### config.mk
export PLATFORM = ihp-sg13g2
export DESIGN_NAME = aibcr3aux_osc_cntr_gen2
export DESIGN_NICKNAME = d
export VERILOG_FILES = /design/src/rtl/aibcr3aux_osc_cntr_gen2.sv
export SDC_FILE = /design/constraint.sdc
export NUM_CORES = 1
export LEC_CHECK = 0
export BUFFER_PORTS_ARGS = -buffer_cell sg13g2_buf_2
export CORE_MARGIN = 24
export CORE_UTILIZATION = 45
export CTS_BUF_LIST = sg13g2_buf_16
export CTS_CLUSTER_SIZE = 4
export DETAILED_ROUTE_END_ITERATION = 7
export PLACE_DENSITY = 0.69
export SYNTH_ARGS = -nofsm -noshare
export SYNTH_HDL_FRONTEND = slang
export SYNTH_SLANG_ARGS = --single-unit
### constraint.sdc
create_clock -name clk -period 1.8 [get_ports clk]
set_input_delay 0.18 -clock clk [delete_from_list [all_inputs] [get_ports clk]]
set_output_delay 0.18 -clock clk [all_outputs]
set_load 0.02 [all_outputs]
### src/rtl/aibcr3aux_osc_cntr_gen2.sv
// aibcr3aux_osc_cntr_gen2 -- oscillator frequency counter.
// Counts prescaled ticks of its own clock between a start and a stop request
// and captures the result in out_bin. A sticky ovf flag marks a measurement
// whose count passed all-ones.
// Build option: define AIBCR3AUX_OSC_CNTR_SAT_EN to make the running count
// saturate at all-ones on overflow; by default it wraps to zero.
module aibcr3aux_osc_cntr_gen2 #(
  parameter int WIDTH = 6,   // count width, 4..16
  parameter int PRE_W = 3    // prescale-select width
) (
  input  logic             clk,
  input  logic             reset,
  input  logic             en,
  input  logic [PRE_W-1:0] cntr,
  input  logic             start,
  input  logic             stop,
  output logic [WIDTH-1:0] out_bin,
  output logic [WIDTH-1:0] cnt_live,
  output logic             busy,
  output logic             done,
  output logic             ovf
);

  // Wide enough to reach 2^(2^PRE_W-1)-1, the largest terminal count.
  localparam int PS_W = (1 << PRE_W) + 1;
  localparam logic [PS_W-1:0]  PS_ONE  = PS_W'(1);
  localparam logic [WIDTH-1:0] CNT_ONE = WIDTH'(1);

  typedef enum logic [1:0] {
    S_IDLE  = 2'd0,
    S_COUNT = 2'd1,
    S_DONE  = 2'd2
  } state_t;

  state_t           r_state;
  state_t           w_state_nxt;
  logic             w_start_acc;
  logic             w_stop_acc;
  logic             w_counting;

  logic [PRE_W-1:0] r_cntr_lat;
  logic [PS_W-1:0]  r_ps;
  logic [PS_W-1:0]  w_ps_term;
  logic             w_tick;

  logic [WIDTH-1:0] r_cnt;
  logic [WIDTH-1:0] w_cnt_nxt;
  logic             w_ovf_evt;
  logic             r_ovf;
  logic [WIDTH-1:0] r_out_bin;

  // State register; reset abandons any measurement in progress.
  always_ff @(posedge clk or posedge reset) begin
    if (reset) begin
      r_state <= S_IDLE;
    end else begin
      r_state <= w_state_nxt;
    end
  end

  // Next state plus start/stop acceptance. In COUNT stop has priority and
  // start is ignored; in IDLE/DONE start has priority and stop is ignored.
  always_comb begin
    w_state_nxt = r_state;
    w_start_acc = 1'b0;
    w_stop_acc  = 1'b0;
    case (r_state)
      S_IDLE, S_DONE: begin
        if (start) begin
          w_state_nxt = S_COUNT;
          w_start_acc = 1'b1;
        end
      end
      S_COUNT: begin
        if (stop) begin
          w_state_nxt = S_DONE;
          w_stop_acc  = 1'b1;
        end
      end
      default: w_state_nxt = S_IDLE;
    endcase
  end

  assign w_counting = (r_state == S_COUNT) && en;

  // Terminal prescaler value 2^cntr_lat-1; zero select ticks every enabled cycle.
  always_comb begin
    w_ps_term = (PS_ONE << r_cntr_lat) - PS_ONE;
    w_tick    = w_counting && (r_ps == w_ps_term);
  end

  // Next running count including this cycle's tick and the overflow rule.
  always_comb begin
    w_cnt_nxt = r_cnt;
    w_ovf_evt = 1'b0;
    if (w_tick) begin
      if (&r_cnt) begin
        w_ovf_evt = 1'b1;
`ifdef AIBCR3AUX_OSC_CNTR_SAT_EN
        w_cnt_nxt = r_cnt;
`else
        w_cnt_nxt = '0;
`endif
      end else begin
        w_cnt_nxt = r_cnt + CNT_ONE;
      end
    end
  end

  // Prescale select is sampled only when a measurement starts.
  always_ff @(posedge clk or posedge reset) begin
    if (reset) begin
      r_cntr_lat <= '0;
    end else if (w_start_acc) begin
      r_cntr_lat <= cntr;
    end
  end

  // Prescaler: cleared on start, advances on enabled COUNT cycles, wraps on tick.
  always_ff @(posedge clk or posedge reset) begin
    if (reset) begin
      r_ps <= '0;
    end else if (w_start_acc) begin
      r_ps <= '0;
    end else if (w_counting) begin
      r_ps <= w_tick ? '0 : (r_ps + PS_ONE);
    end
  end

  // Running count and sticky overflow, both cleared on start.
  always_ff @(posedge clk or posedge reset) begin
    if (reset) begin
      r_cnt <= '0;
      r_ovf <= 1'b0;
    end else if (w_start_acc) begin
      r_cnt <= '0;
      r_ovf <= 1'b0;
    end else begin
      r_cnt <= w_cnt_nxt;
      if (w_ovf_evt) begin
        r_ovf <= 1'b1;
      end
    end
  end

  // Capture on stop, including a tick that lands in the stop cycle itself.
  always_ff @(posedge clk or posedge reset) begin
    if (reset) begin
      r_out_bin <= '0;
    end else if (w_stop_acc) begin
      r_out_bin <= w_cnt_nxt;
    end
  end

  assign out_bin  = r_out_bin;
  assign cnt_live = r_cnt;
  assign ovf      = r_ovf;
  assign busy     = (r_state == S_COUNT);
  assign done     = (r_state == S_DONE);

endmodule

# After elaboration in Yosys (flattened, before gate mapping)
# Index checks and enable logic that the tools add are counted.
dict set report word_totals {
  reg_bits 27
  latchBits 0
  ram_bits 0
  mem_bits_ro 0
  inputBits 8
  out_inout_bits 15
  wordCells 40
  memories 0
}
dict set report op_classes {
  n_addsub 3
  mul 0
  div_mod_pow 0
  order_cmp 0
  eq_ne 5
  shift 1
  mux 17
  bitwise_logic 0
  reduce_logical 8
}
# cell count
set op_table {}
lappend op_table {{9-bit 2-to-1 mux} 3}
lappend op_table {{6-bit 2-to-1 mux} 3}
lappend op_table {{9-bit by 1-bit adder with 9-bit output, second input constant} 1}
lappend op_table {{9-bit == test} 1}
lappend op_table {{1-bit by 3-bit << shifter with 9-bit output, first input constant} 1}
lappend op_table {{9-bit by 1-bit subtractor with 9-bit output, second input constant} 1}
lappend op_table {{1-bit 2-to-1 mux} 8}
lappend op_table {{6-bit by 1-bit adder with 6-bit output, second input constant} 1}
lappend op_table {{6-bit AND reduction} 1}
lappend op_table {{2-bit 2-to-1 mux} 2}
lappend op_table {{2-bit != test, second input constant} 2}
lappend op_table {{2-bit case mux with 2 select lines} 1}
lappend op_table {{2-bit nonzero test} 2}
lappend op_table {{2-bit by 1-bit == test with 1-bit output, second input constant} 1}
lappend op_table {{2-bit == test, second input constant} 1}
lappend op_table {{1-bit logical AND} 2}
lappend op_table {{2-bit logical NOT} 1}
lappend op_table {{2-bit AND reduction} 1}
lappend op_table {{2-bit OR reduction} 1}

# Longest topological paths before layout
# Gate-level depths: netlist of the first run.
dict set report logic_depth {
  depth_word 7
  ltp_mapped 6
  depth_no_buf 6
}

# Worst setup path before layout of the first run
# No wires, ideal clock.
dict set report synth_timing {
  path_kind {register -> register}
  startpoint {register r_state[0]}
  endpoint {register r_out_bin[4] (netlist: out_bin[4])}
  setup_ns 0.129
  arrival_time_ns 1.186
  required_ns 1.671
  slack_ns 0.485
  stages_incl_launch_ff 7
  path_buffers 0
  period_less_slack_ns 1.315
  cell_sequence {dfrbpq_1 > nand3b_1 > or4_1 > a221oi_1 > nand4_1 > xor2_1 > o21ai_1}
}
dict set report synth_between {
  elab_chain_cells 4
  elab_cells_between_ends 5
  classes_between {eq/ne: 1; mux: 2; reduce/logical: 2}
}
# element line
set synth_rtl {}
lappend synth_rtl {{start, declared} 35} ;# state_t r_state;
lappend synth_rtl {{start signal, assigned} 57} ;# r_state <= w_state_nxt;
lappend synth_rtl {{2-bit by 1-bit == test with 1-bit output *} {67, 84}}
lappend synth_rtl {{1-bit logical AND} 84} ;# assign w_counting = (r_state == S_COUNT) && en;
lappend synth_rtl {{1-bit logical AND} 89} ;# w_tick = w_counting && (r_ps == w_ps_term);
lappend synth_rtl {{6-bit 2-to-1 mux} 96} ;# if (w_tick) begin
lappend synth_rtl {{end signal, assigned} 151} ;# r_out_bin <= w_cnt_nxt;
lappend synth_rtl {{end, declared} 50} ;# logic [WIDTH-1:0] r_out_bin;
# Mark *: on every way between the ends. The rest lies on a longest branch, timed or not.
# A chain may end at the register's enable or synchronous reset.

# Worst setup path in the final report of the first run
# Ends and elaborated chain as after synthesis.

==> flow_summary.json, run 1 <==
{
  "status": "finished clean",
  "clockBufferDepth": 2,
  "seqPwrFrac": 0.556,
  "core_area_sq_um": 4930,
  "fin_ws_ps": 292,
  "synth_nets": 145,
  "die_height_um": 121,
  "layout_common_cells": "dfrbpq_1 (27), buf_2 (23), nand2_1 (18)",
  "area_delta_synth_final_pct": 19.2,
  "max_slew.worst_pin.slew_ps": 392,
  "num_vias": 1010,
  "die_w_um": 121,
  "syn_area_sq_um": 2370,
  "start_util": 0.481,
  "ios": 23,
  "wire_per_inst_um": 25.0,
  "setup_violations": 0,
  "first_global_vias": 1083,
  "ir_worst_vdd_uv": 3540,
  "cts_tree": "built",
  "combPwrFrac": 0.100,
  "antenna_left": 0,
  "period_share": 0.838,
  "syn_area_per_cell_sq_um": 17.3,
  "io_buffers": 22,
  "cts_hold_buf": 0,
  "required_ps": 1800,
  "nets": 177,
  "routed_wirelength_um": 4210,
  "leakage_uw": 0.149,
  "ctsHtreeMaxLevel": 2,
  "viasPerCell": 6.01,
  "hold_class": "primary input to flip-flop",
  "grt_overflow": 0,
  "holdWs_ps": 194,
  "wirelength_metal2_um": 2100,
  "cts_buffers": 5,
  "crit_type": "flip-flop to flip-flop",
  "path_buf_inv": 0,
  "slowest_stage": "a221oi_1",
  "gp_congestion": 0.480,
  "fmaxAchievable_ghz": 0.663,
  "synth-seq-cells": 27,
  "cts_resized": 0,
  "fin_tns_setup_ps": 0,
  "clk_pin_slew_worst_paths_ps": 20,
  "cts_setup_buffers": 0,
  "dp_hpwl_um": 3340,
  "drv_fanout": 0,
  "fin_crit_ps": 1510,
  "synth_cells": 137,
  "die_area_sq_um": 14500,
  "cts_root_buffer": "buf_16",
  "yosysSeqAreaShare": 0.557,
  "grt_max_degree": 9,
  "grt_usage": 0.0440,
  "ys_warn_count": 1,
  "p_sw_frac": 0.180,
  "layout_commonest_cell": "dfrbpq_1",
  "maxCapViolations": 0,
  "cp.arrival_ps": 1510,
  "clockPowerShare": 0.344,
  "slew_violations": 0,
  "rsz0062_at_grt": "no",
  "num_rows": 18,
  "grt_pass1_wl_um": 6830,
  "diodes": 0,
  "metal3_length_um": 2060,
  "slowest_delay_ps": 270,
  "first_iter_violations": 43,
  "switching_power_uw": 299,
  "internal_power_uw": 1360,
  "route.metal4.wl_um": 45,
  "crit_family": "simple AND/OR/NAND/NOR gates",
  "timing.final.hold_violations": 0,
  "synthDistinctLibCells": 23,
  "path_cells": "nand3b_1, or4_1, a221oi_1, nand4_1, xor2_1, o21ai_1",
  "cts_sinks": 27,
  "cp-end-kind": "flip-flop",
  "drt_pass1_iterations": 4,
  "dp_slack_ps": 272,
  "drc": 0,
  "p_per_area_nw_per_um2": 587,
  "crit_fanout": 6,
  "antenna_found_initial": 0,
  "cp-start-kind": "flip-flop",
  "p_total_uw": 1660,
  "taps": 0,
  "clock_latency_ps": 140,
  "relSlewSlack": 0.844,
  "drive_gt1_frac": 0.167,
  "skew_ps": 1.93
}
[layout make-up]
cell class,count,area [sq um]
Inverter,6,32.7
Multi-Input combinational cell,102,1000
Clock buffer,5,227
Sequential cell,27,1320
Fill cell,265,2100
Timing Repair Buffer,27,238
Clock inverter,1,5.44
[kinds of logic (layout without fill, tap and decap cells)]
group	after synthesis	count (layout)	share of synthesized area
simple gates	66	66	0.240
flops	27	27	0.557
compound gates	20	20	0.0833
xor+xnor	15	15	0.0917
buf+inv	8	39	0.0199
mux	1	1	0.00765
[layer usage]
layer	track usage	vias up	share of wire
Metal2	0.101	459	0.50
Metal1	-	544	-
Metal4	0	0	0.011
Metal3	0.0778	7	0.49
Metal5	0	-	0
[final timing paths]
| path | startpoint | slack (ps) | cells past startpoint | end |
|---|---|---|---|---|
| worst max-delay path | r_state[0] | 290 | 6 | out_bin[4] |
| worst min-delay path | stop | 190 | 2 | r_state[0] |
| worst max register to register | r_state[0] | 290 | 6 | out_bin[4] |
| worst min register to register | out_bin[3] | 280 | 2 | out_bin[3] |
| max in group asynchronous | reset | 950 | 4 | out_bin[4] |
| min in group asynchronous | reset | 380 | 2 | r_ps[0] |
[power groups by stage]
stage | clock network, uW | logic (uW) | registers (uW)
after floorplan | 0 | 118 | 920
after global placement | 0 | 164 | 927
after detailed placement | 0 | 167 | 928
after CTS | 582 | 167 | 922
after global routing | 602 | 188 | 929
final | 571 | 166 | 922
[stage by stage]
step,util,cells,area (sq um)
after CTS,0.574,168,2830
after detailed placement,0.526,162,2600
after global placement,0.526,162,2600
after global routing,0.574,168,2830
final,0.574,168,2830
after floorplan,-,137,2370
[state kept, by name (all words and copies together), names as in the netlist]
register    count
r_state         2
r_cntr_lat      3
out_bin         6
r_ps            9
cnt_live        6
ovf             1
[synth_stat cells]
| library cell | number | share of area |
|---|---|---|
| dfrbpq_1 | 27 | 0.56 |
| nand2_1 | 18 | 0.055 |
| nor2_1 | 16 | 0.049 |
| o21ai_1 | 12 | 0.046 |
| xor2_1 | 12 | 0.073 |
| nand4_1 | 7 | 0.032 |
| inv_1 | 6 | 0.014 |
| nor2b_1 | 6 | 0.023 |
| a21oi_1 | 4 | 0.015 |
| and2_1 | 4 | 0.015 |
| nand2b_1 | 4 | 0.015 |
| nand3_1 | 4 | 0.015 |
| a21o_1 | 3 | 0.016 |
| xnor2_1 | 3 | 0.018 |
| buf_1 | 2 | 0.0061 |
| or2_1 | 2 | 0.0076 |
| a221oi_1 | 1 | 0.0061 |
| and3_1 | 1 | 0.0054 |
| and4_1 | 1 | 0.0061 |
| mux2_1 | 1 | 0.0076 |
| nand3b_1 | 1 | 0.0054 |
| nor4_1 | 1 | 0.0046 |
| or4_1 | 1 | 0.0061 |
Power figures use the tool's default switching activity.
==> run 2: changes to the inputs <==
- ABC_AREA: unset -> 1
- clock period: 1.8 -> 1.6 ns (I/O delays scaled with it)
==> run 2 against run 1 <==
Against the previous run: global-route usage up 0.12 points; synthesized cell count is 15% higher; routed wire length grew 1.4%; critical path type unchanged; register-to-register slack is essentially flat; non-clock buffer count grew 3; design area rose by 2.8%; sequential power up 23%; largest cell class unchanged; critical path depth rose by 2; clock skew fell by 0.67 ps.
==> flow_summary.json, run 2 <==
{
  "synth_top_cell_by_area": "dfrbpq_1",
  "p_per_area_nw_per_um2": 715,
  "clockPowerShare": 0.310,
  "ctsHtreeMaxLevel": 2,
  "grt_pass1_wl_um": 7260,
  "grt_max_degree": 9,
  "period_share": 0.826,
  "gp_congestion": 0.492,
  "hold_class": "primary input to flip-flop",
  "cts_tree": "built",
  "first_global_vias": 1228,
  "ir_worst_vdd_uv": 5340,
  "crit_family": "simple AND/OR/NAND/NOR gates",
  "routed_wirelength_um": 4270,
  "cts_sinks": 27,
  "cp.arrival_ps": 1320,
  "grt_overflow": 0,
  "synth.top_cell.area_share": 0.544,
  "crit_fanout": 8,
  "die_area_sq_um": 14800,
  "fin_ws_ps": 279,
  "layout_common_cells": "nor2_1 (27), dfrbpq_1 (27), buf_2 (23)",
  "cts_resized": 0,
  "antenna_left": 0,
  "cp-end-kind": "flip-flop",
  "wire_per_inst_um": 22.2,
  "synth_nets": 166,
  "cts_buffers": 5,
  "io_buffers": 22,
  "top_register": "r_ps",
  "relSlewSlack": 0.909,
  "dp_slack_ps": 296,
  "synth_compound_area_frac": 0.0747,
  "nets": 201,
  "path_buf_inv": 0,
  "multi_input_area_sq_um": 963,
  "dp_hpwl_um": 3420,
  "area_delta_synth_final_pct": 19.6,
  "antenna_found_initial": 0,
  "yosys.area_share.simple": 0.279,
  "slowest_delay_ps": 250,
  "synthDistinctLibCells": 24,
  "synth_flop_cell": "dfrbpq_1",
  "fin_tns_setup_ps": 0,
  "cp-start-kind": "flip-flop",
  "synthMuxAreaShare": 0.00747,
  "n_fill_cell": 284,
  "drive_gt1_frac": 0.198,
  "ys_top_cells_by_area": "dfrbpq_1 (54%), nor2_1 (8.1%), nand2_1 (6.6%), a21oi_1 (4.5%), inv_1 (4.3%)",
  "skew_ps": 1.26,
  "ys_warn_count": 1,
  "die_height_um": 121,
  "seqPwrFrac": 0.543,
  "synth_cells": 158,
  "route.metal4.wl_um": 32,
  "leakage_uw": 0.144,
  "syn_area_per_cell_sq_um": 15.4,
  "num_rows": 18,
  "maxCapViolations": 0,
  "synth_comb_area_leader": "simple AND/OR/NAND/NOR gates",
  "taps": 0,
  "cts_root_buffer": "buf_16",
  "timing.final.hold_violations": 0,
  "synth-seq-cells": 27,
  "synth_commonest_cells": "dfrbpq_1 (27), nor2_1 (27), nand2_1 (22)",
  "slowest_stage": "dfrbpq_1",
  "clock_latency_ps": 130,
  "fmaxAchievable_ghz": 0.757,
  "num_vias": 1071,
  "largest_register_ffs": 9,
  "internal_power_uw": 1650,
  "diodes": 0,
  "clk_pin_slew_worst_paths_ps": 20,
  "setup_violations": 0,
  "yosysSeqAreaShare": 0.544,
  "register_area_sq_um": 1320,
  "max_slew.worst_pin.slew_ps": 227,
  "status": "finished clean",
  "switching_power_uw": 430,
  "p_sw_frac": 0.207,
  "combPwrFrac": 0.146,
  "cts_setup_buffers": 0,
  "path_cells": "a21oi_1, nor2_1, nand2_1, nor2_2, nand4_1, nor3_2, nand4_1, a21oi_1",
  "first_iter_violations": 69,
  "drc": 0,
  "slew_violations": 0,
  "crit_type": "flip-flop to flip-flop",
  "syn_area_sq_um": 2430,
  "core_area_sq_um": 5000,
  "start_util": 0.486,
  "grt_usage": 0.0452,
  "clockBufferDepth": 2,
  "wirelength_metal2_um": 2280,
  "drv_fanout": 0,
  "ios": 23,
  "required_ps": 1600,
  "metal3_length_um": 1950,
  "viasPerCell": 5.58,
  "cts_hold_buf": 0,
  "drt_pass1_iterations": 4,
  "fin_crit_ps": 1320,
  "die_w_um": 121,
  "rsz0062_at_grt": "no",
  "p_total_uw": 2080,
  "synth-xor-area-share": 0.0358
}
run 2: cell types whose count changed after synthesis, sizes merged, moves of 4 or more:
cell and change:
a21oi +8, and2 -4, inv +16, nand2 +5
nand3 +4, nand4 -5, nor2 +15, nor3 +8
o21ai -7, xor2 -11
run 2: path summary, 6_finish.rpt:
path | end | cells past startpoint | slack [ps] | start
min in group asynchronous | r_state[0] | 2 | 390 | reset
max | ovf | 8 | 280 | r_cntr_lat[0]
max reg2reg | ovf | 8 | 280 | r_cntr_lat[0]
min reg2reg | out_bin[5] | 2 | 290 | out_bin[5]
min | r_state[0] | 2 | 170 | stop
max in group asynchronous | out_bin[2] | 4 | 810 | reset
run 2: per-layer routing:
layer | GRT usage | share of wire | vias up
Metal4 | 0 | 0.0075 | 0
Metal3 | 0.0762 | 0.46 | 12
Metal2 | 0.108 | 0.53 | 466
Metal5 | 0 | 0 | -
Metal1 | - | - | 593
run 2: kinds of logic (layout without fill, tap and decap cells):
| kind of cell | after synthesis | in the layout |
|---|---|---|
| mux | 1 | 1 |
| flops | 27 | 27 |
| simple gates | 81 | 81 |
| xor+xnor | 6 | 6 |
| buf+inv | 24 | 58 |
| compound gates | 19 | 19 |
run 2: through the flow:
| step | instances | cell area, sq um | util | hold slack [ps] |
|---|---|---|---|---|
| floorplan | 158 | 2430 | - | 241 |
| global placement | 186 | 2670 | 0.535 | 291 |
| detailed placement | 186 | 2670 | 0.535 | 286 |
| CTS | 192 | 2910 | 0.582 | 166 |
| global route | 192 | 2910 | 0.582 | 184 |
| finish | 192 | 2910 | 0.582 | 173 |
run 2: power groups by stage:
stage | registers, uW | clock network, uW | logic (uW)
finish | 1130 | 645 | 304
global placement | 1130 | 0 | 305
CTS | 1130 | 653 | 312
floorplan | 1160 | 0 | 170
global route | 1140 | 679 | 345
detailed placement | 1140 | 0 | 312
run 2: worst reg2reg max path: cells and delay by family (launching register included):
kind            cells  stage delay [ps]
flops               1              250
simple gates        6              700
compound gates      2              220
run 2: area by class of cell:
cell class	count	share of cell area
Timing Repair Buffer	30	0.0893
Clock buffer	5	0.0780
Sequential cell	27	0.455
Multi-Input combinational cell	107	0.331
Clock inverter	1	0.00187
Inverter	22	0.0443
==> run 3: changes to the inputs <==
- PLACE_DENSITY: 0.69 -> 0.72
- clock period: 1.6 -> 1.2 ns (I/O delays scaled with it)
==> run 3 against run 2 <==
Against the previous run: the run now ends with negative setup slack unresolved; clock skew grew 0.98 ps; utilization grew 5.3 points; via count up 12%; fmax is 2.2% higher; first-iteration DRC count down 13%; power grew 38%; sequential share of layout area decreased by 3.5 points; design area up 9.2%; die area stayed put.
==> flow_summary.json, run 3 (synthesis gave the netlist of run 2 again) <==
{
  "cts_sinks": 27,
  "final_cells": 218,
  "drt_pass1_iterations": 4,
  "violations": "negative setup slack",
  "route.metal4.wl_um": 87,
  "fin_ws_ps": -93.4,
  "period_share": 1.08,
  "hold_class": "primary input to flip-flop",
  "largest_register_ffs": 9,
  "layout_commonest_cell": "buf_1",
  "clock_latency_ps": 140,
  "p_total_uw": 2880,
  "drv_fanout": 0,
  "area_delta_synth_final_pct": 30.6,
  "die_w_um": 121,
  "cts_hold_buf": 0,
  "die_area_sq_um": 14800,
  "metal3_length_um": 2000,
  "routed_wirelength_um": 4680,
  "first_iter_violations": 60,
  "gp_congestion": 0.493,
  "cts_buffers": 5,
  "dp_hpwl_um": 3650,
  "fin_crit_ps": 1290,
  "fin_tns_setup_ps": -489,
  "required_ps": 1220,
  "nets": 225,
  "ctsHtreeMaxLevel": 2,
  "crit_type": "flip-flop to flip-flop",
  "dp.cells": 206,
  "viasPerCell": 5.51,
  "io_buffers": 22,
  "cp-start-kind": "flip-flop",
  "layout_common_cells": "buf_1 (31), nor2_1 (24), dfrbpq_1 (22), buf_2 (22), nand2_1 (21)",
  "clockBufferDepth": 2,
  "ir_worst_vdd_uv": 4740,
  "num_vias": 1202,
  "slew_violations": 0,
  "register_area_sq_um": 1330,
  "final_area_sq_um": 3170,
  "p_per_area_nw_per_um2": 907,
  "cp-end-kind": "flip-flop",
  "grt_max_degree": 9,
  "wirelength_metal2_um": 2600,
  "drc": 0,
  "cts_root_buffer": "buf_16",
  "ios": 23,
  "fmaxAchievable_ghz": 0.773,
  "drive_gt1_frac": 0.266,
  "timing.final.hold_violations": 0,
  "status": "finished with violations",
  "rsz0062_at_grt": "yes",
  "maxCapViolations": 0,
  "max_slew.worst_pin.slew_ps": 242,
  "grt_usage": 0.0475,
  "clk_pin_slew_worst_paths_ps": 20,
  "first_global_vias": 1267,
  "antenna_left": 0,
  "core_area_sq_um": 5000,
  "setup_violations": 9,
  "wire_per_inst_um": 21.5,
  "place_area_sq_um": 2830,
  "antenna_found_initial": 0,
  "cts_tree": "built",
  "n_fill_cell": 255,
  "grt_pass1_wl_um": 7520,
  "crit_fanout": 4,
  "die_height_um": 121,
  "num_rows": 18,
  "skew_ps": 2.23,
  "leakage_uw": 0.133,
  "taps": 0,
  "multi_input_area_sq_um": 1030,
  "cp.arrival_ps": 1310,
  "diodes": 0,
  "top_register": "r_ps",
  "holdWs_ps": 142,
  "grt_overflow": 0,
  "start_util": 0.486,
  "relSlewSlack": 0.903
}
[run 3: metal layers]
metal | vias to the layer above | track usage | share of wire
Metal1 | 646 | - | -
Metal2 | 539 | 0.117 | 0.55
Metal3 | 17 | 0.0777 | 0.43
Metal4 | 0 | 0 | 0.019
Metal5 | - | 0 | 0
[run 3: power by group]
part	internal, uW	switching (uW)	total, uW
combinational	201	284	485
sequential	1430	78.5	1510
clock	615	264	879
[run 3: critical path, cell delays in order, from the launching register on]
cell	delay, ps
dfrbpq_2	190
inv_4	30
nand3_1	90
nor2_1	100
nand2_2	70
nor2_2	70
nand4_1	150
nor3_2	160
nand4_1	190
nand3_1	80
nand2_1	60
[run 3: through the flow]
| step | utilization | setup slack, ps |
|---|---|---|
| floorplan | - | -26.9 |
| global placement | 0.566 | -21.4 |
| detailed placement | 0.566 | -118 |
| CTS | 0.626 | -91.2 |
| global route | 0.635 | -201 |
| finish | 0.635 | -93.4 |
[run 3: path summary, 6_finish.rpt]
path,slack (ps),cells after the start,start,end
max,-90,10,r_state[1],out_bin[5]
min,140,2,stop,r_state[0]
max reg2reg,-90,10,r_state[1],out_bin[5]
min reg2reg,300,2,ovf,ovf
max in group asynchronous,570,3,reset,r_ps[1]
min in group asynchronous,320,2,reset,r_ps[4]
[run 3: layout make-up]
class,count,share of cell area
Multi-Input combinational cell,107,0.323
Clock inverter,3,0.00515
Clock buffer,5,0.0715
Sequential cell,27,0.420
Inverter,22,0.0423
Timing Repair Buffer,54,0.138
[run 3: repair_timing]
action / in CTS / in global routing
setup buffers: 6 / 2
pin swaps: 5 / 11
endpoints found under the setup margin: 9 / 21
resized for setup: 3 / 15
